This design was run with modified .lib files in place of the original ASAP7 PDK's. Gate delays, capacitances and power were changed (see the excerpt below), so these are not the results of the original ASAP7. The PDK's .lef, .gds and wire RC files are unchanged.

==> src/rtl/fft_pkg.sv <==
// Shared FFT constants and fixed-point helpers: pipeline depth, the Q-format
// range/rounding/saturation helpers, and the width constants derived from a sample width.
package fft_pkg;

    localparam int PIPE_DEPTH = 3;

    // Wide enough for every intermediate at the largest legal sample width (16 bits).
    localparam int ACC_W = 40;
    typedef logic signed [ACC_W-1:0] acc_t;

    function automatic int prod_w(input int bw);
        return 2 * bw;
    endfunction

    // Rescaled product and A +/- P carry two guard bits above the sample width.
    function automatic int sum_w(input int bw);
        return bw + 2;
    endfunction

    function automatic acc_t q_max(input int bw);
        return (acc_t'(1) <<< (bw - 1)) - acc_t'(1);
    endfunction

    function automatic acc_t q_min(input int bw);
        return -(acc_t'(1) <<< (bw - 1));
    endfunction

    // Arithmetic right shift, optionally adding half an LSB first (round half up).
    function automatic acc_t shr_round(input acc_t x, input int sh, input logic rnd);
        acc_t bias;
        bias = '0;
        if (rnd && sh > 0) bias = acc_t'(1) <<< (sh - 1);
        return (x + bias) >>> sh;
    endfunction

    function automatic logic out_of_range(input acc_t x, input int bw);
        return (x > q_max(bw)) || (x < q_min(bw));
    endfunction

    function automatic acc_t saturate(input acc_t x, input int bw);
        if (x > q_max(bw)) return q_max(bw);
        if (x < q_min(bw)) return q_min(bw);
        return x;
    endfunction

endpackage

==> src/rtl/butterfly_pipe_cmul_stage.sv <==
// First pipeline stage of the butterfly: registers the four partial products
// of the complex multiply W*B; holds them whenever en is low.
module cmul_stage
    import fft_pkg::*;
#(
    parameter int BIT_WIDTH = 8
) (
    input  logic                                 clk,
    input  logic                                 rst_n,
    input  logic                                 en,
    input  logic signed [BIT_WIDTH-1:0]          b_re,
    input  logic signed [BIT_WIDTH-1:0]          b_im,
    input  logic signed [BIT_WIDTH-1:0]          w_re,
    input  logic signed [BIT_WIDTH-1:0]          w_im,
    output logic signed [prod_w(BIT_WIDTH)-1:0]  rr,
    output logic signed [prod_w(BIT_WIDTH)-1:0]  ii,
    output logic signed [prod_w(BIT_WIDTH)-1:0]  ri,
    output logic signed [prod_w(BIT_WIDTH)-1:0]  ir
);

    localparam int PW = prod_w(BIT_WIDTH);

    always_ff @(posedge clk or negedge rst_n) begin
        if (!rst_n) begin
            rr <= '0;
            ii <= '0;
            ri <= '0;
            ir <= '0;
        end else if (en) begin
            rr <= PW'(w_re) * PW'(b_re);
            ii <= PW'(w_im) * PW'(b_im);
            ri <= PW'(w_re) * PW'(b_im);
            ir <= PW'(w_im) * PW'(b_re);
        end
    end

endmodule

==> src/rtl/butterfly_pipe.sv <==
// Three-stage radix-2 butterfly: out_a = A + W*B, out_b = A - W*B in Q1.(BIT_WIDTH-1).
// Define BUTTERFLY_PIPE_SAT_EN to saturate overflowing results instead of wrapping.
module butterfly_pipe
    import fft_pkg::*;
#(
    parameter int BIT_WIDTH = 8,
    parameter int ROUND     = 1
) (
    input  logic                        clk,
    input  logic                        rst_n,
    input  logic                        in_valid,
    output logic                        in_ready,
    input  logic                        in_scale,
    input  logic signed [BIT_WIDTH-1:0] a_re,
    input  logic signed [BIT_WIDTH-1:0] a_im,
    input  logic signed [BIT_WIDTH-1:0] b_re,
    input  logic signed [BIT_WIDTH-1:0] b_im,
    input  logic signed [BIT_WIDTH-1:0] w_re,
    input  logic signed [BIT_WIDTH-1:0] w_im,
    output logic                        out_valid,
    input  logic                        out_ready,
    output logic signed [BIT_WIDTH-1:0] out_a_re,
    output logic signed [BIT_WIDTH-1:0] out_a_im,
    output logic signed [BIT_WIDTH-1:0] out_b_re,
    output logic signed [BIT_WIDTH-1:0] out_b_im,
    output logic                        ovf_sticky,
    input  logic                        ovf_clr
);

    localparam int   PW  = prod_w(BIT_WIDTH);
    localparam int   SW  = sum_w(BIT_WIDTH);
    localparam logic RND = (ROUND != 0);

    // Handshake: a beat transfers on in_valid && in_ready, a result on
    // out_valid && out_ready. Every stage moves together when the output
    // register is empty or being drained; otherwise the whole pipe holds.
    logic adv;
    assign adv      = !out_valid || out_ready;
    assign in_ready = adv;

    logic [PIPE_DEPTH-1:0]       stage_valid;
    logic                        s1_scale, s2_scale;
    logic signed [BIT_WIDTH-1:0] s1_a_re, s1_a_im;
    logic signed [PW-1:0]        rr, ii, ri, ir;
    logic signed [SW-1:0]        s2_sum [4];
    logic signed [SW-1:0]        sum_d [4];
    logic signed [BIT_WIDTH-1:0] red_d [4];
    logic [3:0]                  ovf_d;

    assign out_valid = stage_valid[PIPE_DEPTH-1];

    cmul_stage #(
        .BIT_WIDTH(BIT_WIDTH)
    ) u_cmul (
        .clk  (clk),
        .rst_n(rst_n),
        .en   (adv),
        .b_re (b_re),
        .b_im (b_im),
        .w_re (w_re),
        .w_im (w_im),
        .rr   (rr),
        .ii   (ii),
        .ri   (ri),
        .ir   (ir)
    );

    // Component order in the arrays: a_re, a_im, b_re, b_im.
    always_comb begin
        acc_t p_re;
        acc_t p_im;
        p_re     = shr_round(acc_t'(rr) - acc_t'(ii), BIT_WIDTH - 1, RND);
        p_im     = shr_round(acc_t'(ri) + acc_t'(ir), BIT_WIDTH - 1, RND);
        sum_d[0] = SW'(acc_t'(s1_a_re) + p_re);
        sum_d[1] = SW'(acc_t'(s1_a_im) + p_im);
        sum_d[2] = SW'(acc_t'(s1_a_re) - p_re);
        sum_d[3] = SW'(acc_t'(s1_a_im) - p_im);
    end

    always_comb begin
        acc_t v;
        v = '0;
        for (int k = 0; k < 4; k++) begin
            v = acc_t'(s2_sum[k]);
            if (s2_scale) v = shr_round(v, 1, RND);
            ovf_d[k] = out_of_range(v, BIT_WIDTH);
`ifdef BUTTERFLY_PIPE_SAT_EN
            v = saturate(v, BIT_WIDTH);
`endif
            red_d[k] = v[BIT_WIDTH-1:0];
        end
    end

    always_ff @(posedge clk or negedge rst_n) begin
        if (!rst_n) begin
            stage_valid <= '0;
            s1_scale    <= 1'b0;
            s2_scale    <= 1'b0;
            s1_a_re     <= '0;
            s1_a_im     <= '0;
            for (int k = 0; k < 4; k++) s2_sum[k] <= '0;
            out_a_re    <= '0;
            out_a_im    <= '0;
            out_b_re    <= '0;
            out_b_im    <= '0;
            ovf_sticky  <= 1'b0;
        end else begin
            if (adv) begin
                stage_valid <= {stage_valid[PIPE_DEPTH-2:0], in_valid};
                s1_scale    <= in_scale;
                s1_a_re     <= a_re;
                s1_a_im     <= a_im;
                s2_scale    <= s1_scale;
                for (int k = 0; k < 4; k++) s2_sum[k] <= sum_d[k];
                out_a_re    <= red_d[0];
                out_a_im    <= red_d[1];
                out_b_re    <= red_d[2];
                out_b_im    <= red_d[3];
            end
            // A fresh overflow beats a simultaneous clear.
            if (adv && stage_valid[1] && (|ovf_d)) ovf_sticky <= 1'b1;
            else if (ovf_clr)                      ovf_sticky <= 1'b0;
        end
    end

endmodule

==> config.mk <==
export PLATFORM = asap7
export DESIGN_NAME = butterfly_pipe
export DESIGN_NICKNAME = d
export VERILOG_FILES = /design/src/rtl/fft_pkg.sv /design/src/rtl/butterfly_pipe_cmul_stage.sv /design/src/rtl/butterfly_pipe.sv
export SDC_FILE = /design/constraint.sdc
export NUM_CORES = 1
export LEC_CHECK = 0
export ABC_CLOCK_PERIOD_IN_PS = 2280
export BUFFER_PORTS_ARGS = -buffer_cell BUFx2_ASAP7_75t_R
export CAP_MARGIN = 25
export CORE_UTILIZATION = 30
export CORNER = WC
export DETAILED_ROUTE_END_ITERATION = 10
export HOLD_SLACK_MARGIN = 10.0
export PLACE_DENSITY_LB_ADDON = 0.2
export RECOVER_POWER = 100
export SLEW_MARGIN = 20
export SYNTH_ARGS = -nofsm -noshare
export SYNTH_HDL_FRONTEND = slang
export SYNTH_SLANG_ARGS = --single-unit
export WC_NLDM_LIB_FILES = /design/modified/asap7sc7p5t_AO_RVT_SS_nldm_211120.lib /design/modified/asap7sc7p5t_INVBUF_RVT_SS_nldm_220122.lib /design/modified/asap7sc7p5t_OA_RVT_SS_nldm_211120.lib /design/modified/asap7sc7p5t_SIMPLE_RVT_SS_nldm_211120.lib /design/modified/asap7sc7p5t_SEQ_RVT_SS_nldm_220123.lib
==> constraint.sdc <==
# times in ps, capacitances in fF
create_clock -name clk -period 2280 [get_ports clk]
set_clock_uncertainty 20 [all_clocks]
set_input_delay 228 -clock clk [delete_from_list [all_inputs] [get_ports clk]]
set_output_delay 228 -clock clk [all_outputs]
set_load 2 [all_outputs]
==> asap7_excerpts/config.mk <==
# Some lines of asap7/config.mk
# The design's config.mk overrides what is set with ?=.
export DONT_USE_CELLS          = *x1p*_ASAP7* *xp*_ASAP7*
export DONT_USE_CELLS          += SDF* ICG*
export IO_PLACER_H             ?= M4
export IO_PLACER_V             ?= M5
export MIN_ROUTING_LAYER       ?= M2
export MIN_CLK_ROUTING_LAYER   ?= M4
export MAX_ROUTING_LAYER       ?= M7
==> asap7_excerpts/tech.lef <==
# Some lines of asap7/lef/asap7_tech_1x_201209.lef
LAYER M1
  TYPE ROUTING ;
  DIRECTION VERTICAL ;
  PITCH 0.036 ;
  WIDTH 0.018 ;
END M1
LAYER M2
  TYPE ROUTING ;
  DIRECTION HORIZONTAL ;
  WIDTH 0.018 ;
  PITCH 0.045 0.036 ;
END M2
LAYER M3
  TYPE ROUTING ;
  DIRECTION VERTICAL ;
  PITCH 0.036 ;
  WIDTH 0.018 ;
END M3
LAYER M4
  TYPE ROUTING ;
  DIRECTION HORIZONTAL ;
  PITCH 0.048 ;
  WIDTH 0.024 ;
END M4
LAYER M5
  TYPE ROUTING ;
  DIRECTION VERTICAL ;
  PITCH 0.048 ;
  WIDTH 0.024 ;
END M5
LAYER M6
  TYPE ROUTING ;
  DIRECTION HORIZONTAL ;
  PITCH 0.064 ;
  WIDTH 0.032 ;
END M6
LAYER M7
  TYPE ROUTING ;
  DIRECTION VERTICAL ;
  PITCH 0.064 ;
  WIDTH 0.032 ;
  TYPE ROUTING ;
  DIRECTION VERTICAL ;
END M7
# Some lines of asap7/lef/asap7sc7p5t_28_R_1x_220121a.lef
SITE asap7sc7p5t
  CLASS CORE ;
  SIZE 0.054 BY 0.270 ;
END asap7sc7p5t
==> asap7_excerpts/setRC.tcl <==
# Some lines of asap7/setRC.tcl
# kohm/um and fF/um, for estimates until the routed wires are extracted.
set_layer_rc -layer M2 -resistance 4.62311E-02 -capacitance 1.84542E-01
set_layer_rc -layer M3 -resistance 3.63251E-02 -capacitance 1.53955E-01
set_layer_rc -layer M4 -resistance 2.03083E-02 -capacitance 1.89434E-01
set_layer_rc -layer M5 -resistance 1.93005E-02 -capacitance 1.71593E-01
set_layer_rc -layer M6 -resistance 1.18619E-02 -capacitance 1.76146E-01
set_layer_rc -layer M7 -resistance 1.25311E-02 -capacitance 1.47030E-01
set_wire_rc -signal -resistance 3.23151E-02 -capacitance 1.73323E-01
set_wire_rc -clock -resistance 5.13971E-02 -capacitance 1.44549E-01
==> asap7_excerpts/modified/cells.lib <==
/* Modified .lib (not the original ASAP7 values) */
/* An excerpt, not the whole library; the values are the modified ones that the flow read. It holds,
   for a selection of cell families, the type with the most total area after synthesis of run 1. It
   also covers part of the worst setup path after layout of run 1. Delay tables are given for some
   arcs of that path, cut to the rows and columns near its slews and loads. Where several tables fit
   an arc's edges, the slowest sets its delay; tables that set no delay on this path are left out.
   Further tables are examples, with their first few index points only. Units and nominal
   conditions, the same in each file, are given once. Other cells, attributes and tables are
   omitted. */
/* /design/modified/asap7sc7p5t_AO_RVT_SS_nldm_211120.lib (modified) */
library (asap7sc7p5t_AO_RVT_SS_nldm_211120) {
  delay_model : table_lookup;
  capacitive_load_unit (1,ff);
  leakage_power_unit : "1pW";
  time_unit : "1ps";
  voltage_unit : "1V";
  nom_voltage : 0.63;
  lu_table_template (delay_template_7x7_x1) {
    variable_1 : input_net_transition;
    variable_2 : total_output_net_capacitance;
  }
  cell (AO21x1_ASAP7_75t_R) {
    area : 0.08748;
    leakage_power () {
      value : 1292.41;
    }
    pin (Y) {
      direction : output;
      function : "(A1 * A2) + (B)";
      timing () {
        related_pin : "A2";
        timing_sense : positive_unate;
        timing_type : combinational;
        cell_rise (delay_template_7x7_x1) {
          index_1 ("5, 10");
          index_2 ("0.72, 1.44, 2.88");
          values ( \
            "24.4655, 29.6977, 39.3113", \
            "25.9485, 31.1672, 40.7861" \
          );
        }
      }
    }
    pin (A1) {
      direction : input;
      capacitance : 0.44762;
      rise_capacitance : 0.44762;
      fall_capacitance : 0.441142;
    }
    pin (A2) {
      direction : input;
      capacitance : 0.459579;
      rise_capacitance : 0.459372;
      fall_capacitance : 0.459579;
    }
    pin (B) {
      direction : input;
      capacitance : 0.460353;
      rise_capacitance : 0.457047;
      fall_capacitance : 0.460353;
    }
  }
}
/* /design/modified/asap7sc7p5t_INVBUF_RVT_SS_nldm_220122.lib (modified) */
library (asap7sc7p5t_INVBUF_RVT_SS_nldm_211120) {
  lu_table_template (delay_template_7x7_x1) {
    variable_1 : input_net_transition;
    variable_2 : total_output_net_capacitance;
  }
  cell (BUFx2_ASAP7_75t_R) {
    area : 0.0729;
    leakage_power () {
      value : 942.95;
    }
    pin (Y) {
      direction : output;
      function : "A";
      timing () {
        related_pin : "A";
        timing_sense : positive_unate;
        timing_type : combinational;
        cell_rise (delay_template_7x7_x1) {
          index_1 ("5, 10, 20");
          index_2 ("5.76, 11.52, 23.04");
          values ( \
            "33.8542, 49.9208, 81.714", \
            "35.4206, 51.5574, 83.2815", \
            "38.5623, 54.6358, 86.4567" \
          );
        }
      }
    }
    pin (A) {
      direction : input;
      capacitance : 0.501435;
      rise_capacitance : 0.501435;
      fall_capacitance : 0.501311;
    }
  }
  cell (INVx1_ASAP7_75t_R) {
    area : 0.04374;
    leakage_power () {
      value : 424.295;
    }
    pin (Y) {
      direction : output;
      function : "!A";
      timing () {
        related_pin : "A";
        timing_sense : negative_unate;
        timing_type : combinational;
        cell_rise (delay_template_7x7_x1) {
          index_1 ("80, 160");
          index_2 ("0.72, 1.44");
          values ( \
            "28.8683, 38.8816", \
            "37.811, 51.6899" \
          );
        }
      }
    }
    pin (A) {
      direction : input;
      capacitance : 0.630855;
      rise_capacitance : 0.630855;
      fall_capacitance : 0.630142;
    }
  }
}
/* /design/modified/asap7sc7p5t_OA_RVT_SS_nldm_211120.lib (modified) */
library (asap7sc7p5t_OA_RVT_SS_nldm_211120) {
  lu_table_template (delay_template_7x7_x1) {
    variable_1 : input_net_transition;
    variable_2 : total_output_net_capacitance;
  }
  cell (OA21x2_ASAP7_75t_R) {
    area : 0.10206;
    leakage_power () {
      value : 1697.06;
    }
    pin (Y) {
      direction : output;
      function : "(A1 * B) + (A2 * B)";
      timing () {
        related_pin : "A1";
        timing_sense : positive_unate;
        timing_type : combinational;
        cell_rise (delay_template_7x7_x1) {
          index_1 ("5, 10");
          index_2 ("1.44, 2.88, 5.76");
          values ( \
            "25.6677, 30.5996, 39.2076", \
            "26.9691, 31.9078, 40.5186" \
          );
        }
      }
    }
    pin (A1) {
      direction : input;
      capacitance : 0.456574;
      rise_capacitance : 0.452415;
      fall_capacitance : 0.456574;
    }
    pin (A2) {
      direction : input;
      capacitance : 0.483202;
      rise_capacitance : 0.483202;
      fall_capacitance : 0.482509;
    }
    pin (B) {
      direction : input;
      capacitance : 0.473131;
      rise_capacitance : 0.473131;
      fall_capacitance : 0.467737;
    }
  }
}
/* /design/modified/asap7sc7p5t_SIMPLE_RVT_SS_nldm_211120.lib (modified) */
library (asap7sc7p5t_SIMPLE_RVT_SS_nldm_211120) {
  lu_table_template (delay_template_7x7_x1) {
    variable_1 : input_net_transition;
    variable_2 : total_output_net_capacitance;
  }
  power_lut_template (power_template_7x7_x1) {
    variable_1 : input_transition_time;
    variable_2 : total_output_net_capacitance;
  }
  cell (AND2x2_ASAP7_75t_R) {
    area : 0.08748;
    leakage_power () {
      value : 1061.48;
    }
    pin (Y) {
      direction : output;
      function : "(A * B)";
    }
    pin (A) {
      direction : input;
      capacitance : 0.371422;
      rise_capacitance : 0.371422;
      fall_capacitance : 0.362838;
    }
    pin (B) {
      direction : input;
      capacitance : 0.407022;
      rise_capacitance : 0.406607;
      fall_capacitance : 0.407022;
    }
  }
  cell (AND3x1_ASAP7_75t_R) {
    area : 0.08748;
    pin (Y) {
      direction : output;
      function : "(A * B * C)";
      timing () {
        related_pin : "C";
        timing_sense : positive_unate;
        timing_type : combinational;
        cell_rise (delay_template_7x7_x1) {
          index_1 ("20, 40, 80, 160");
          index_2 ("0.72, 1.44");
          values ( \
            "39.7059, 45.9282", \
            "43.7078, 49.9543", \
            "50.1817, 56.6032", \
            "60.0692, 66.7912" \
          );
        }
      }
    }
    pin (A) {
      direction : input;
      capacitance : 0.455394;
      rise_capacitance : 0.454048;
      fall_capacitance : 0.455394;
    }
    pin (B) {
      direction : input;
      capacitance : 0.42424;
      rise_capacitance : 0.42424;
      fall_capacitance : 0.416647;
    }
    pin (C) {
      direction : input;
      capacitance : 0.423585;
      rise_capacitance : 0.423585;
      fall_capacitance : 0.414524;
    }
  }
  cell (FAx1_ASAP7_75t_R) {
    area : 0.20412;
    leakage_power () {
      value : 1695.7;
    }
    pin (CON) {
      direction : output;
      function : "(!A * !B) + (!A * !CI) + (!B * !CI)";
      internal_power () {
        related_pin : "CI";
        when : "(!A * B)";
        rise_power (power_template_7x7_x1) {
          index_1 ("5, 10");
          index_2 ("0.72, 1.44, 2.88");
          values ( \
            "0.101699, 0.102061, 0.102538", \
            "0.101079, 0.101705, 0.102301" \
          );
        }
      }
    }
    pin (SN) {
      direction : output;
      function : "(A * B * !CI) + (A * !B * CI) + (!A * B * CI) + (!A * !B * !CI)";
      timing () {
        related_pin : "CON";
        timing_sense : negative_unate;
        timing_type : combinational_fall;
        when : "(A * B * !CI)";
        cell_fall (delay_template_7x7_x1) {
          index_1 ("80, 160, 320");
          index_2 ("1.44, 2.88");
          values ( \
            "44.971, 59.714", \
            "60.2649, 80.5977", \
            "80.774, 109.297" \
          );
        }
      }
    }
    pin (A) {
      direction : input;
      capacitance : 1.29469;
      rise_capacitance : 1.29469;
      fall_capacitance : 1.29215;
    }
    pin (B) {
      direction : input;
      capacitance : 1.41662;
      rise_capacitance : 1.41584;
      fall_capacitance : 1.41662;
    }
    pin (CI) {
      direction : input;
      capacitance : 1.075;
      rise_capacitance : 1.07146;
      fall_capacitance : 1.075;
    }
  }
  cell (NAND2x1_ASAP7_75t_R) {
    area : 0.08748;
    leakage_power () {
      value : 734.328;
    }
    pin (Y) {
      direction : output;
      function : "(!A) + (!B)";
      timing () {
        related_pin : "A";
        timing_sense : negative_unate;
        timing_type : combinational;
        cell_rise (delay_template_7x7_x1) {
          index_1 ("5, 10, 20");
          index_2 ("0.72, 1.44, 2.88");
          values ( \
            "14.4924, 19.0877, 28.0847", \
            "16.0842, 20.719, 29.7534", \
            "19.5093, 24.116, 33.1506" \
          );
        }
      }
    }
    pin (A) {
      direction : input;
      capacitance : 0.684425;
      rise_capacitance : 0.684425;
      fall_capacitance : 0.660391;
    }
    pin (B) {
      direction : input;
      capacitance : 0.684089;
      rise_capacitance : 0.68402;
      fall_capacitance : 0.684089;
    }
  }
  cell (NOR2x1_ASAP7_75t_R) {
    area : 0.08748;
    leakage_power () {
      value : 770.942;
    }
    pin (Y) {
      direction : output;
      function : "(!A * !B)";
      timing () {
        related_pin : "A";
        timing_sense : negative_unate;
        timing_type : combinational;
        cell_rise (delay_template_7x7_x1) {
          index_1 ("5, 10");
          index_2 ("0.72, 1.44, 2.88");
          values ( \
            "11.5741, 15.4337, 23.0686", \
            "12.9287, 16.817, 24.4833" \
          );
        }
      }
    }
    pin (A) {
      direction : input;
      capacitance : 0.78037;
      rise_capacitance : 0.757866;
      fall_capacitance : 0.78037;
    }
    pin (B) {
      direction : input;
      capacitance : 0.793193;
      rise_capacitance : 0.793193;
      fall_capacitance : 0.791763;
    }
  }
  cell (OR3x1_ASAP7_75t_R) {
    area : 0.08748;
    leakage_power () {
      value : 829.201;
    }
    pin (Y) {
      direction : output;
      function : "(A) + (B) + (C)";
      timing () {
        related_pin : "A";
        timing_sense : positive_unate;
        timing_type : combinational;
        cell_rise (delay_template_7x7_x1) {
          index_1 ("5, 10");
          index_2 ("0.72, 1.44");
          values ( \
            "12.7055, 15.9243", \
            "13.8574, 17.092" \
          );
        }
      }
    }
    pin (A) {
      direction : input;
      capacitance : 0.494261;
      rise_capacitance : 0.494261;
      fall_capacitance : 0.493595;
    }
    pin (B) {
      direction : input;
      capacitance : 0.459813;
      rise_capacitance : 0.453878;
      fall_capacitance : 0.459813;
    }
    pin (C) {
      direction : input;
      capacitance : 0.460282;
      rise_capacitance : 0.452241;
      fall_capacitance : 0.460282;
    }
  }
  cell (TIEHIx1_ASAP7_75t_R) {
    area : 0.04374;
    leakage_power () {
      value : 0.812534;
    }
    pin (H) {
      direction : output;
      function : "1";
    }
  }
  cell (XNOR2x2_ASAP7_75t_R) {
    area : 0.16038;
    leakage_power () {
      value : 2492.77;
    }
    pin (Y) {
      direction : output;
      function : "(A * B) + (!A * !B)";
      internal_power () {
        related_pin : "B";
        when : "!A";
        rise_power (power_template_7x7_x1) {
          index_1 ("5, 10, 20");
          index_2 ("1.44, 2.88");
          values ( \
            "0.352974, 0.35801", \
            "0.349744, 0.354674", \
            "0.346558, 0.351517" \
          );
        }
      }
    }
    pin (A) {
      direction : input;
      capacitance : 0.703709;
      rise_capacitance : 0.703074;
      fall_capacitance : 0.703709;
    }
    pin (B) {
      direction : input;
      capacitance : 0.669857;
      rise_capacitance : 0.669857;
      fall_capacitance : 0.603445;
    }
  }
  cell (XOR2x2_ASAP7_75t_R) {
    area : 0.16038;
    pin (Y) {
      direction : output;
      function : "(A * !B) + (!A * B)";
      timing () {
        related_pin : "A";
        timing_sense : positive_unate;
        timing_type : combinational;
        when : "!B";
        cell_fall (delay_template_7x7_x1) {
          index_1 ("80, 160, 320");
          index_2 ("1.44, 2.88");
          values ( \
            "38.9625, 42.5482", \
            "48.8612, 52.6532", \
            "62.1172, 66.3648" \
          );
        }
      }
    }
    pin (A) {
      direction : input;
      capacitance : 0.660859;
      rise_capacitance : 0.611135;
      fall_capacitance : 0.660859;
    }
    pin (B) {
      direction : input;
      capacitance : 0.702902;
      rise_capacitance : 0.702902;
      fall_capacitance : 0.696659;
    }
  }
}
/* /design/modified/asap7sc7p5t_SEQ_RVT_SS_nldm_220123.lib (modified) */
library (asap7sc7p5t_SEQ_RVT_SS_nldm_220123) {
  lu_table_template (delay_template_7x7) {
    variable_1 : input_net_transition;
    variable_2 : total_output_net_capacitance;
  }
  power_lut_template (passive_power_template_7x1) {
    variable_1 : input_transition_time;
  }
  cell (DFFASRHQNx1_ASAP7_75t_R) {
    area : 0.37908;
    leakage_power () {
      value : 1842.02;
    }
    pin (QN) {
      direction : output;
      function : "IQN";
      timing () {
        related_pin : "CLK";
        timing_sense : non_unate;
        timing_type : rising_edge;
        cell_rise (delay_template_7x7) {
          index_1 ("5, 10");
          index_2 ("0.72, 1.44, 2.88");
          values ( \
            "65.6077, 72.6815, 84.4112", \
            "67.2102, 74.2968, 86.0232" \
          );
        }
      }
    }
    pin (CLK) {
      direction : input;
      capacitance : 0.386244;
      rise_capacitance : 0.386244;
      fall_capacitance : 0.385722;
      internal_power () {
        when : "(!D * !RESETN * !SETN * !QN)";
        rise_power (passive_power_template_7x1) {
          index_1 ("5, 10, 20");
          values ( \
            "0.120993, 0.120097, 0.118677" \
          );
        }
      }
    }
    pin (D) {
      direction : input;
      capacitance : 0.469752;
      rise_capacitance : 0.469752;
      fall_capacitance : 0.464307;
    }
    pin (RESETN) {
      direction : input;
      capacitance : 0.626582;
      rise_capacitance : 0.626582;
      fall_capacitance : 0.623949;
    }
    pin (SETN) {
      direction : input;
      capacitance : 0.913505;
      rise_capacitance : 0.913505;
      fall_capacitance : 0.913051;
    }
    ff (IQN,IQNN) {
      clear : "!SETN";
      clocked_on : "CLK";
      next_state : "!D";
      preset : "!RESETN";
    }
  }
}
(results with the modified .lib)
The excerpt's cells in the synthesized netlist of run 1:

Instances and area
* DFFASRHQNx1: number 156, area 59.136 sq um
* FAx1: number 189, area 38.579 sq um
* XNOR2x2: number 195, area 31.274 sq um
* AND2x2: number 283, area 24.757 sq um
* INVx1: number 348, area 15.222 sq um
* XOR2x2: number 86, area 13.793 sq um
* NAND2x1: number 147, area 12.860 sq um
* AO21x1: number 146, area 12.772 sq um
* BUFx2: number 132, area 9.623 sq um
* NOR2x1: number 98, area 8.573 sq um
* OA21x2: number 83, area 8.471 sq um
* AND3x1: number 80, area 6.998 sq um
* OR3x1: number 74, area 6.474 sq um
* TIEHIx1: number 1, area 0.044 sq um
* other types (34): number 374, area 46.656 sq um
* total: number 2392, area 295.230 sq um

Cell delays on the worst setup path of the routed design of run 1:

With extracted wires. A load is pins plus wire; the timer also models wire resistance, so a delay can differ from the table's value at that load.

* path type: input -> register
* arrival at the input port: 228.0 ps

Arc by arc
* BUFx2: pins A->Y, transitions rise->rise, input wire delay 0.0 ps, slew at the input 0.1 ps, fanout 23, load capacitance 19.40 fF, arc delay 64.3 ps
* AND2x2: pins B->Y, transitions rise->rise, input wire delay 9.5 ps, slew at the input 137.1 ps, fanout 11, load capacitance 8.09 fF, arc delay 85.6 ps
* AND3x1: pins C->Y, transitions rise->rise, input wire delay 1.5 ps, slew at the input 73.1 ps, fanout 1, load capacitance 1.33 fF, arc delay 54.4 ps
* FAx1: pins A->SN, transitions rise->fall, input wire delay 0.1 ps, slew at the input 32.2 ps, fanout 2, load capacitance 1.68 fF, arc delay 104.6 ps
* XOR2x2: pins A->Y, transitions fall->fall, input wire delay 0.2 ps, slew at the input 94.3 ps, fanout 1, load capacitance 1.46 fF, arc delay 40.8 ps
* FAx1: pins B->CON, transitions fall->rise, input wire delay 0.1 ps, slew at the input 13.1 ps, fanout 6, load capacitance 4.29 fF, arc delay 88.1 ps
* FAx1: pins CON->SN, transitions rise->fall, input wire delay 0.0 ps, slew at the input 168.3 ps, fanout 4, load capacitance 2.42 fF, arc delay 75.4 ps
* INVx1: pins A->Y, transitions fall->rise, input wire delay 0.1 ps, slew at the input 132.3 ps, fanout 1, load capacitance 1.14 fF, arc delay 41.9 ps
* FAx1: pins CI->CON, transitions rise->fall, input wire delay 0.1 ps, slew at the input 52.6 ps, fanout 2, load capacitance 1.91 fF, arc delay 51.5 ps
* MAJx2: pins B->Y, transitions fall->fall, input wire delay 0.3 ps, slew at the input 64.9 ps, fanout 1, load capacitance 0.75 fF, arc delay 64.0 ps
* MAJx2: pins C->Y, transitions fall->fall, input wire delay 0.1 ps, slew at the input 23.2 ps, fanout 2, load capacitance 1.79 fF, arc delay 52.9 ps
* MAJx2: pins C->Y, transitions fall->fall, input wire delay 0.3 ps, slew at the input 29.1 ps, fanout 1, load capacitance 0.86 fF, arc delay 50.8 ps
* MAJx2: pins C->Y, transitions fall->fall, input wire delay 0.1 ps, slew at the input 23.3 ps, fanout 2, load capacitance 1.61 fF, arc delay 52.2 ps
* MAJx2: pins C->Y, transitions fall->fall, input wire delay 0.1 ps, slew at the input 26.3 ps, fanout 1, load capacitance 0.72 fF, arc delay 49.5 ps
* MAJx2: pins C->Y, transitions fall->fall, input wire delay 0.1 ps, slew at the input 22.4 ps, fanout 2, load capacitance 1.52 fF, arc delay 51.6 ps
* MAJx2: pins C->Y, transitions fall->fall, input wire delay 0.1 ps, slew at the input 25.9 ps, fanout 1, load capacitance 0.74 fF, arc delay 49.4 ps
* MAJx2: pins C->Y, transitions fall->fall, input wire delay 0.1 ps, slew at the input 22.2 ps, fanout 1, load capacitance 0.73 fF, arc delay 48.3 ps
* XOR2x2: pins B->Y, transitions fall->rise, input wire delay 0.1 ps, slew at the input 22.9 ps, fanout 1, load capacitance 0.50 fF, arc delay 31.7 ps
* AO21x1: pins A2->Y, transitions rise->rise, input wire delay 0.0 ps, slew at the input 8.5 ps, fanout 1, load capacitance 0.55 fF, arc delay 24.2 ps

* arrival time: 1322.1 ps
* data required time: 2320.7 ps
* slack: 998.5 ps

(results with the modified .lib)
==> out/results.ini, run 1 <==
[floorplanning]
io_pins = 89
dieHeight_um = 33.4
num_rows = 115
core_area_um2 = 972
die_w_um = 33.4
initial_core_util_pct = 30.4
die-area_um2 = 1110

[synthesis]
syn_area_um2 = 295
synth_top_area_share_pct = 20.0
synth_area_leaders = DFFASRHQNx1 20%, FAx1 13%, XNOR2x2 11%
postSynthCellCount = 2392
synth_top_flop_cell = DFFASRHQNx1
yosys_warnings = 1
synth.avg_cell_area_um2 = 0.123
async_reset_ff_share_pct = 100
synthDistinctLibCells = 48
synth_seq_cells = 156
ys_seq_area_share_pct = 20.0
yosys.area.top_type = DFFASRHQNx1

[routing]
drt-initial-drc-count = 558
viasPerCell = 6.98
routed_wl_um = 6320
dr.pass1.iters = 4
ant_nets = 0
drc = 0
wl_m2_um = 2780
wl_m3_um = 3060
wl_m4_um = 325
wl_per_cell_um = 2.23
vias = 19789

[setup_path]
crit_arrival_ps = 1322
cp.required_ps = 2321
crit_type = primary input to flop
worst-r2r-cell-count = 18
r2r_end = s2_sum[29]
crit_path_end_kind = flop
rr_startpoint = u_cmul.ir[5]
r2r_slack_ps = 1370
cp-start-kind = primary input
critPathMaxFanout = 23

[global_route]
grt_overflow_total = 0
grt_util_all_layers_pct = 6.95
grt_pass1_vias = 18508
grt_pass1_wl_um = 9990
grt_max_degree = 87

[final_layout]
final_cell_area_um2 = 315
layout-drive-gt1-share_pct = 38.2
antenna_cells = 0
fin_nets = 2778
area_growth_pct = 6.66

[timing]
rsz0062_at_grt = false
setup_viol = 0
fin_tns_setup_ps = 0
worst_slew_pin_slew_ps = 492
finalHoldViolCount = 0
slew_headroom_pct = -53.6
maxClockFrequency_mhz = 780
fin_crit_ps = 1281
drv_slew = 197
fin_crit_sh_pct = 56.2

[placement]
port_buffers = 88
gp_congestion = 0.558
place_area_um2 = 308
place_hpwl_um = 4970

[cts]
cts_resized = 0
clk_root_buffer_cell = BUFx8
clock_latency_ps = 99
cts_tree = done
post_cts.repair.setup_buffers = 0
clk_path_buf_depth = 2
cts.hold.buffers_added = 0
cts_sinks = 156
cts_buffers = 17
cts.htree.levels = 4
path_clk_slew_ps = 16

[min_path]
min_from = stage_valid[1]
hold_depth = 1
hold_class = flop to flop
hold_path_end = stage_valid[2]

[power]
p_per_area_nw_per_um2 = 2810
ir_worst_vdd_v = 0.00116
p_leak_nw = 1760

[status]
outcome = finished with violations
violations = max-slew violations

[run]
maxCapViolations = 0

per-stage QoR:
step	utilization, %	hold WS (ps)	setup WS [ps]	total power [W]	cells
detailed placement	31.7	47.9	909	0.000835	2800
finish	32.4	47.8	999	0.000886	2834
floorplan	-	46.4	1013	0.000743	2547
global route	32.4	50.6	959	0.000941	2834
global placement	31.7	48.3	908	0.000828	2800
CTS	32.4	48.0	1009	0.000895	2830
cell type report:
class	instances	area, um^2
inverter	354	15.6
tie	156	6.82
clock buffer	20	5.92
timing repair buffer	102	7.45
sequential	156	59.1
fill	4653	658
tap	288	8.40
clock inverter	10	0.875
multi-input combinational	1748	211
where the power goes:
group / total, W / switching, W / leakage [nW] / internal, W
sequential: 0.000100 / 0.0000339 / 177 / 0.0000659
clock: 0.0000569 / 0.0000276 / 73.1 / 0.0000292
combinational: 0.000729 / 0.000356 / 1510 / 0.000372
cell families (layout without fill, tap and decap cells):
kind of cell / count (synthesis) / count (layout) / synth area share, %
buf+inv: 487 / 486 / 8.58
fa+ha+maj: 281 / 281 / 17.2
simple gates: 768 / 768 / 23.3
flops: 156 / 156 / 20.0
compound gates: 415 / 415 / 15.5
xor+xnor: 284 / 284 / 15.4
other cells: 1 / 156 / 0.0148
synthesized netlist by cell type (5+ instances only):
| master | instances |
|---|---|
| AND2x2 | 283 |
| AND3x1 | 80 |
| AND4x1 | 21 |
| AO21x1 | 146 |
| AO221x1 | 7 |
| AO22x1 | 6 |
| AO32x1 | 9 |
| AOI21x1 | 51 |
| BUFx2 | 132 |
| DFFASRHQNx1 | 156 |
| FAx1 | 189 |
| INVx1 | 348 |
| MAJx2 | 92 |
| NAND2x1 | 147 |
| NOR2x1 | 98 |
| NOR3x1 | 6 |
| OA211x2 | 41 |
| OA21x2 | 83 |
| OA222x2 | 5 |
| OA22x2 | 7 |
| OAI21x1 | 34 |
| OR2x2 | 28 |
| OR3x1 | 74 |
| OR4x1 | 19 |
| XNOR2x2 | 195 |
| XOR2x2 | 86 |
worst max-delay path by stage:
stage	from	to	cells past startpoint
6_report	b_re[0]	u_cmul.ir[14]	18
2_1_floorplan	w_im[0]	u_cmul.ii[14]	20
3_5_place_dp	b_re[0]	u_cmul.ir[14]	18
5_1_grt	w_im[0]	u_cmul.ii[14]	19
3_3_place_gp	w_im[0]	u_cmul.ii[14]	19
4_1_cts	b_re[0]	u_cmul.ir[14]	18
layer usage:
metal	track usage [%]	up-vias	part of all wire (%)
M6	0	0	0
M4	1.11	56	5.1
M3	13.6	690	48
M7	0	-	0
M5	1.58	0	2.4
M2	17.6	11689	44
M1	-	7354	-
sequential cells by signal, summed over array words and instances (netlist names):
register	count
out_a_im	8
out_a_re	8
out_b_im	8
out_b_re	8
ovf_sticky	1
s1_a_im	8
s1_a_re	8
s1_scale	1
s2_scale	1
s2_sum	38
stage_valid	3
u_cmul.ii	16
u_cmul.ir	16
u_cmul.ri	16
u_cmul.rr	16
worst max-delay path, cell delays in order:
cell and delay (ps):
BUFx2 64, AND2x2 86, AND3x1 54, FAx1 105, XOR2x2 41, FAx1 164
INVx1 42, FAx1 51, MAJx2 64, MAJx2 53, MAJx2 51, MAJx2 52
MAJx2 49, MAJx2 52, MAJx2 49, MAJx2 48, XOR2x2 32, AO21x1 24
cells in the final DEF, fill, tap and decap left out, types with 5 or more instances in the layout:
cell type	count
NAND2x1	147
AND3x1	80
NOR3x1	6
AO32x1	9
AND4x1	21
NOR2x1	98
OA211x2	41
INVx1	350
OR2x2	28
BUFx16f	16
OAI21x1	34
AO221x1	7
BUFx2	101
OA22x2	7
OR4x1	19
TIEHIx1	156
OA222x2	5
XNOR2x2	195
OA21x2	83
FAx1	189
INVx3	5
AOI21x1	51
AND2x2	283
AO22x1	6
AO21x1	146
DFFASRHQNx1	156
XOR2x2	86
OR3x1	74
MAJx2	92
Note: power is estimated with default switching activity, not from simulation.
==> run 2: changes to the inputs <==
Settings changed: ABC_CLOCK_PERIOD_IN_PS 2280 to 1208.
Clock period 2280 ps to 1208 ps, I/O delays scaled along.
(results with the modified .lib)
==> out/results.ini, run 2 (synthesis results as in run 1) <==
[timing]
maxClockFrequency_mhz = 917
setup_viol = 0  ; unchanged
fin_tns_setup_ps = 0  ; unchanged
fin_ws_ps = 118  ; was 999 ps
finalHoldViolCount = 0  ; unchanged
fin_crit_sh_pct = 90.3
rsz0062_at_grt = false  ; unchanged
slew_headroom_pct = -68.9  ; was -53.6%
drv_slew = 324  ; was 197
worst_slew_pin_slew_ps = 540  ; was 492 ps
fin_crit_ps = 1090

[power]
p_leak_nw = 1780  ; was 1760 nW
p_per_area_nw_per_um2 = 5270  ; was 2810 nW/um^2
ir_worst_vdd_v = 0.00267  ; was 0.00116 V

[routing]
drc = 0  ; unchanged
ant_nets = 0  ; unchanged
viasPerCell = 7.00  ; was 6.98
vias = 20123  ; was 19789
drt-initial-drc-count = 493  ; was 558
wl_per_cell_um = 2.26  ; was 2.23 um
dr.pass1.iters = 5  ; was 4
routed_wl_um = 6480  ; was 6320 um

[floorplanning]
initial_core_util_pct = 30.4  ; unchanged
num_rows = 115  ; unchanged
dieHeight_um = 33.4  ; unchanged
core_area_um2 = 972  ; unchanged
die_w_um = 33.4  ; unchanged
io_pins = 89  ; unchanged
die-area_um2 = 1110  ; unchanged

[final_layout]
antenna_cells = 0  ; unchanged
final_cell_mix = 350 x INVx1, 283 x AND2x2, 195 x XNOR2x2  ; unchanged
largest_register = s2_sum  ; unchanged
layout-drive-gt1-share_pct = 39.2  ; was 38.2%
area_growth_pct = 7.74  ; was 6.66%
fin_nets = 2816  ; was 2778
nFillCells = 4736  ; was 4653
fin_util_pct = 32.7  ; was 32.4%
final_common_cell = INVx1  ; unchanged
largest_reg_flops = 38  ; unchanged

[setup_path]
crit_path_end_kind = flop  ; unchanged
crit_arrival_ps = 1130  ; was 1322 ps
cp-startpoint = b_re[2]  ; was b_re[0]
crit_path_max_incr_delay_ps = 160  ; was 164 ps
cp-start-kind = primary input  ; unchanged
rr_startpoint = u_cmul.ir[8]  ; was u_cmul.ir[5]
cpMaxStageDelayCell = FAx1  ; unchanged
crit_top_cell = MAJx2  ; unchanged
critPathMaxFanout = 15  ; was 23
crit_chain = BUFx2 > AND2x2 > MAJx2 > FAx1 > XOR2x2 > FAx1 > INVx1 > FAx1 > MAJx2 > MAJx2 > MAJx2 > MAJx2 > MAJx2 > MAJx2 > MAJx2 > MAJx2 > XOR2x2 > AO21x1  ; was BUFx2 > AND2x2 > AND3x1 > FAx1 > XOR2x2 > FAx1 > INVx1 > FAx1 > MAJx2 > MAJx2 > MAJx2 > MAJx2 > MAJx2 > MAJx2 > MAJx2 > MAJx2 > XOR2x2 > AO21x1
crit_type = primary input to flop  ; unchanged
cp.required_ps = 1248  ; was 2321 ps

[run]
maxCapViolations = 0  ; unchanged

[min_path]
min_from = a_re[7]  ; was stage_valid[1]
hold_class = primary input to flop  ; was flop to flop

[cts]
cts_resized = 0  ; unchanged
clock_latency_ps = 102  ; was 99 ps
path_clk_slew_ps = 19  ; was 16 ps
cts_buffers = 17  ; unchanged
cts_sinks = 156  ; unchanged
clk_path_buf_depth = 2  ; unchanged
cts.htree.levels = 4  ; unchanged
clk_root_buffer_cell = BUFx8  ; unchanged
cts_tree = done  ; unchanged

[status]
outcome = finished with violations  ; unchanged
violations = max-slew violations  ; unchanged

[placement]
gp_congestion = 0.575  ; was 0.558
place_hpwl_um = 5170  ; was 4970 um
port_buffers = 88  ; unchanged
place_ws_ps = 27.1  ; was 909 ps

[global_route]
grt_util_all_layers_pct = 7.14  ; was 6.95%
grt_max_degree = 113  ; was 87
grt_overflow_total = 0  ; unchanged
grt_pass1_vias = 18974  ; was 18508
grt_pass1_wl_um = 10200  ; was 9990 um

[run 2: cell types whose count changed in the layout (fill, tap and decap cells not counted), sizes merged]
cell / delta
BUF: +37
INV: +3
[run 2: cell type report]
type / count / area [um^2] / area share, %
repair buffers: 140 / 10.6 / 3.32
clock inverters: 13 / 1.18 / 0.371
clock buffers: 19 / 5.69 / 1.79
tie cells: 156 / 6.82 / 2.15
flip-flops and latches: 156 / 59.1 / 18.6
multi-input cells: 1748 / 211 / 66.2
inverters: 354 / 15.6 / 4.90
well taps: 288 / 8.40 / 2.64
[run 2: stage by stage]
step / total power, W / cell area, um^2 / std cells / hold WS [ps]
after floorplan: 0.00140 / 302 / 2547 / 46.4
after global placement: 0.00157 / 311 / 2840 / 48.4
after detailed placement: 0.00158 / 311 / 2840 / 49.6
after CTS: 0.00170 / 318 / 2872 / 22.4
after global routing: 0.00178 / 318 / 2874 / 24.5
final: 0.00168 / 318 / 2874 / 31.3
[run 2: metal layers]
metal / vias to the layer above / routed length [um] / part of all wire (%) / GRT usage (%)
M7: - / 0 / 0 / 0
M6: 0 / 0 / 0 / 0
M2: 11905 / 2760 / 43 / 17.7
M1: 7433 / - / - / -
M3: 710 / 3190 / 49 / 14.2
M5: 0 / 133 / 2.1 / 1.37
M4: 75 / 404 / 6.2 / 1.52
[run 2: path summary, 6_finish.rpt]
kind	end	slack, ps	cells after the start
max in group asynchronous	u_cmul.ir[7]	658	4
worst min-delay path	s1_a_re[7]	31	2
worst max register to register	s2_sum[29]	300	16
worst min register to register	stage_valid[2]	50	1
worst max-delay path	u_cmul.ir[14]	118	18
min in group asynchronous	s1_a_re[3]	52	2
[run 2: repair_timing]
| action | CTS | global route |
|---|---|---|
| setup buffers | 0 | 0 |
| hold buffers | 0 | 1 |
| endpoints found under the hold margin | 0 | 25 |
[run 2: worst max-delay path, delay by kind of cell]
kind / cells / cell delay (ps)
adders and majority gates: 12 / 776
buffers and inverters: 2 / 85
xor gates and xnor gates: 2 / 71
and+or+nand+nor: 1 / 49
AOI/OAI and AO/OA: 1 / 24
[run 2: power breakdown]
group          internal (W)  leakage [nW]  total, W  switching [W]
registers          0.000124           177  0.000188      0.0000636
clock network     0.0000539          73.7  0.000109      0.0000554
logic              0.000705          1530   0.00138       0.000674
total              0.000883          1780   0.00168       0.000793
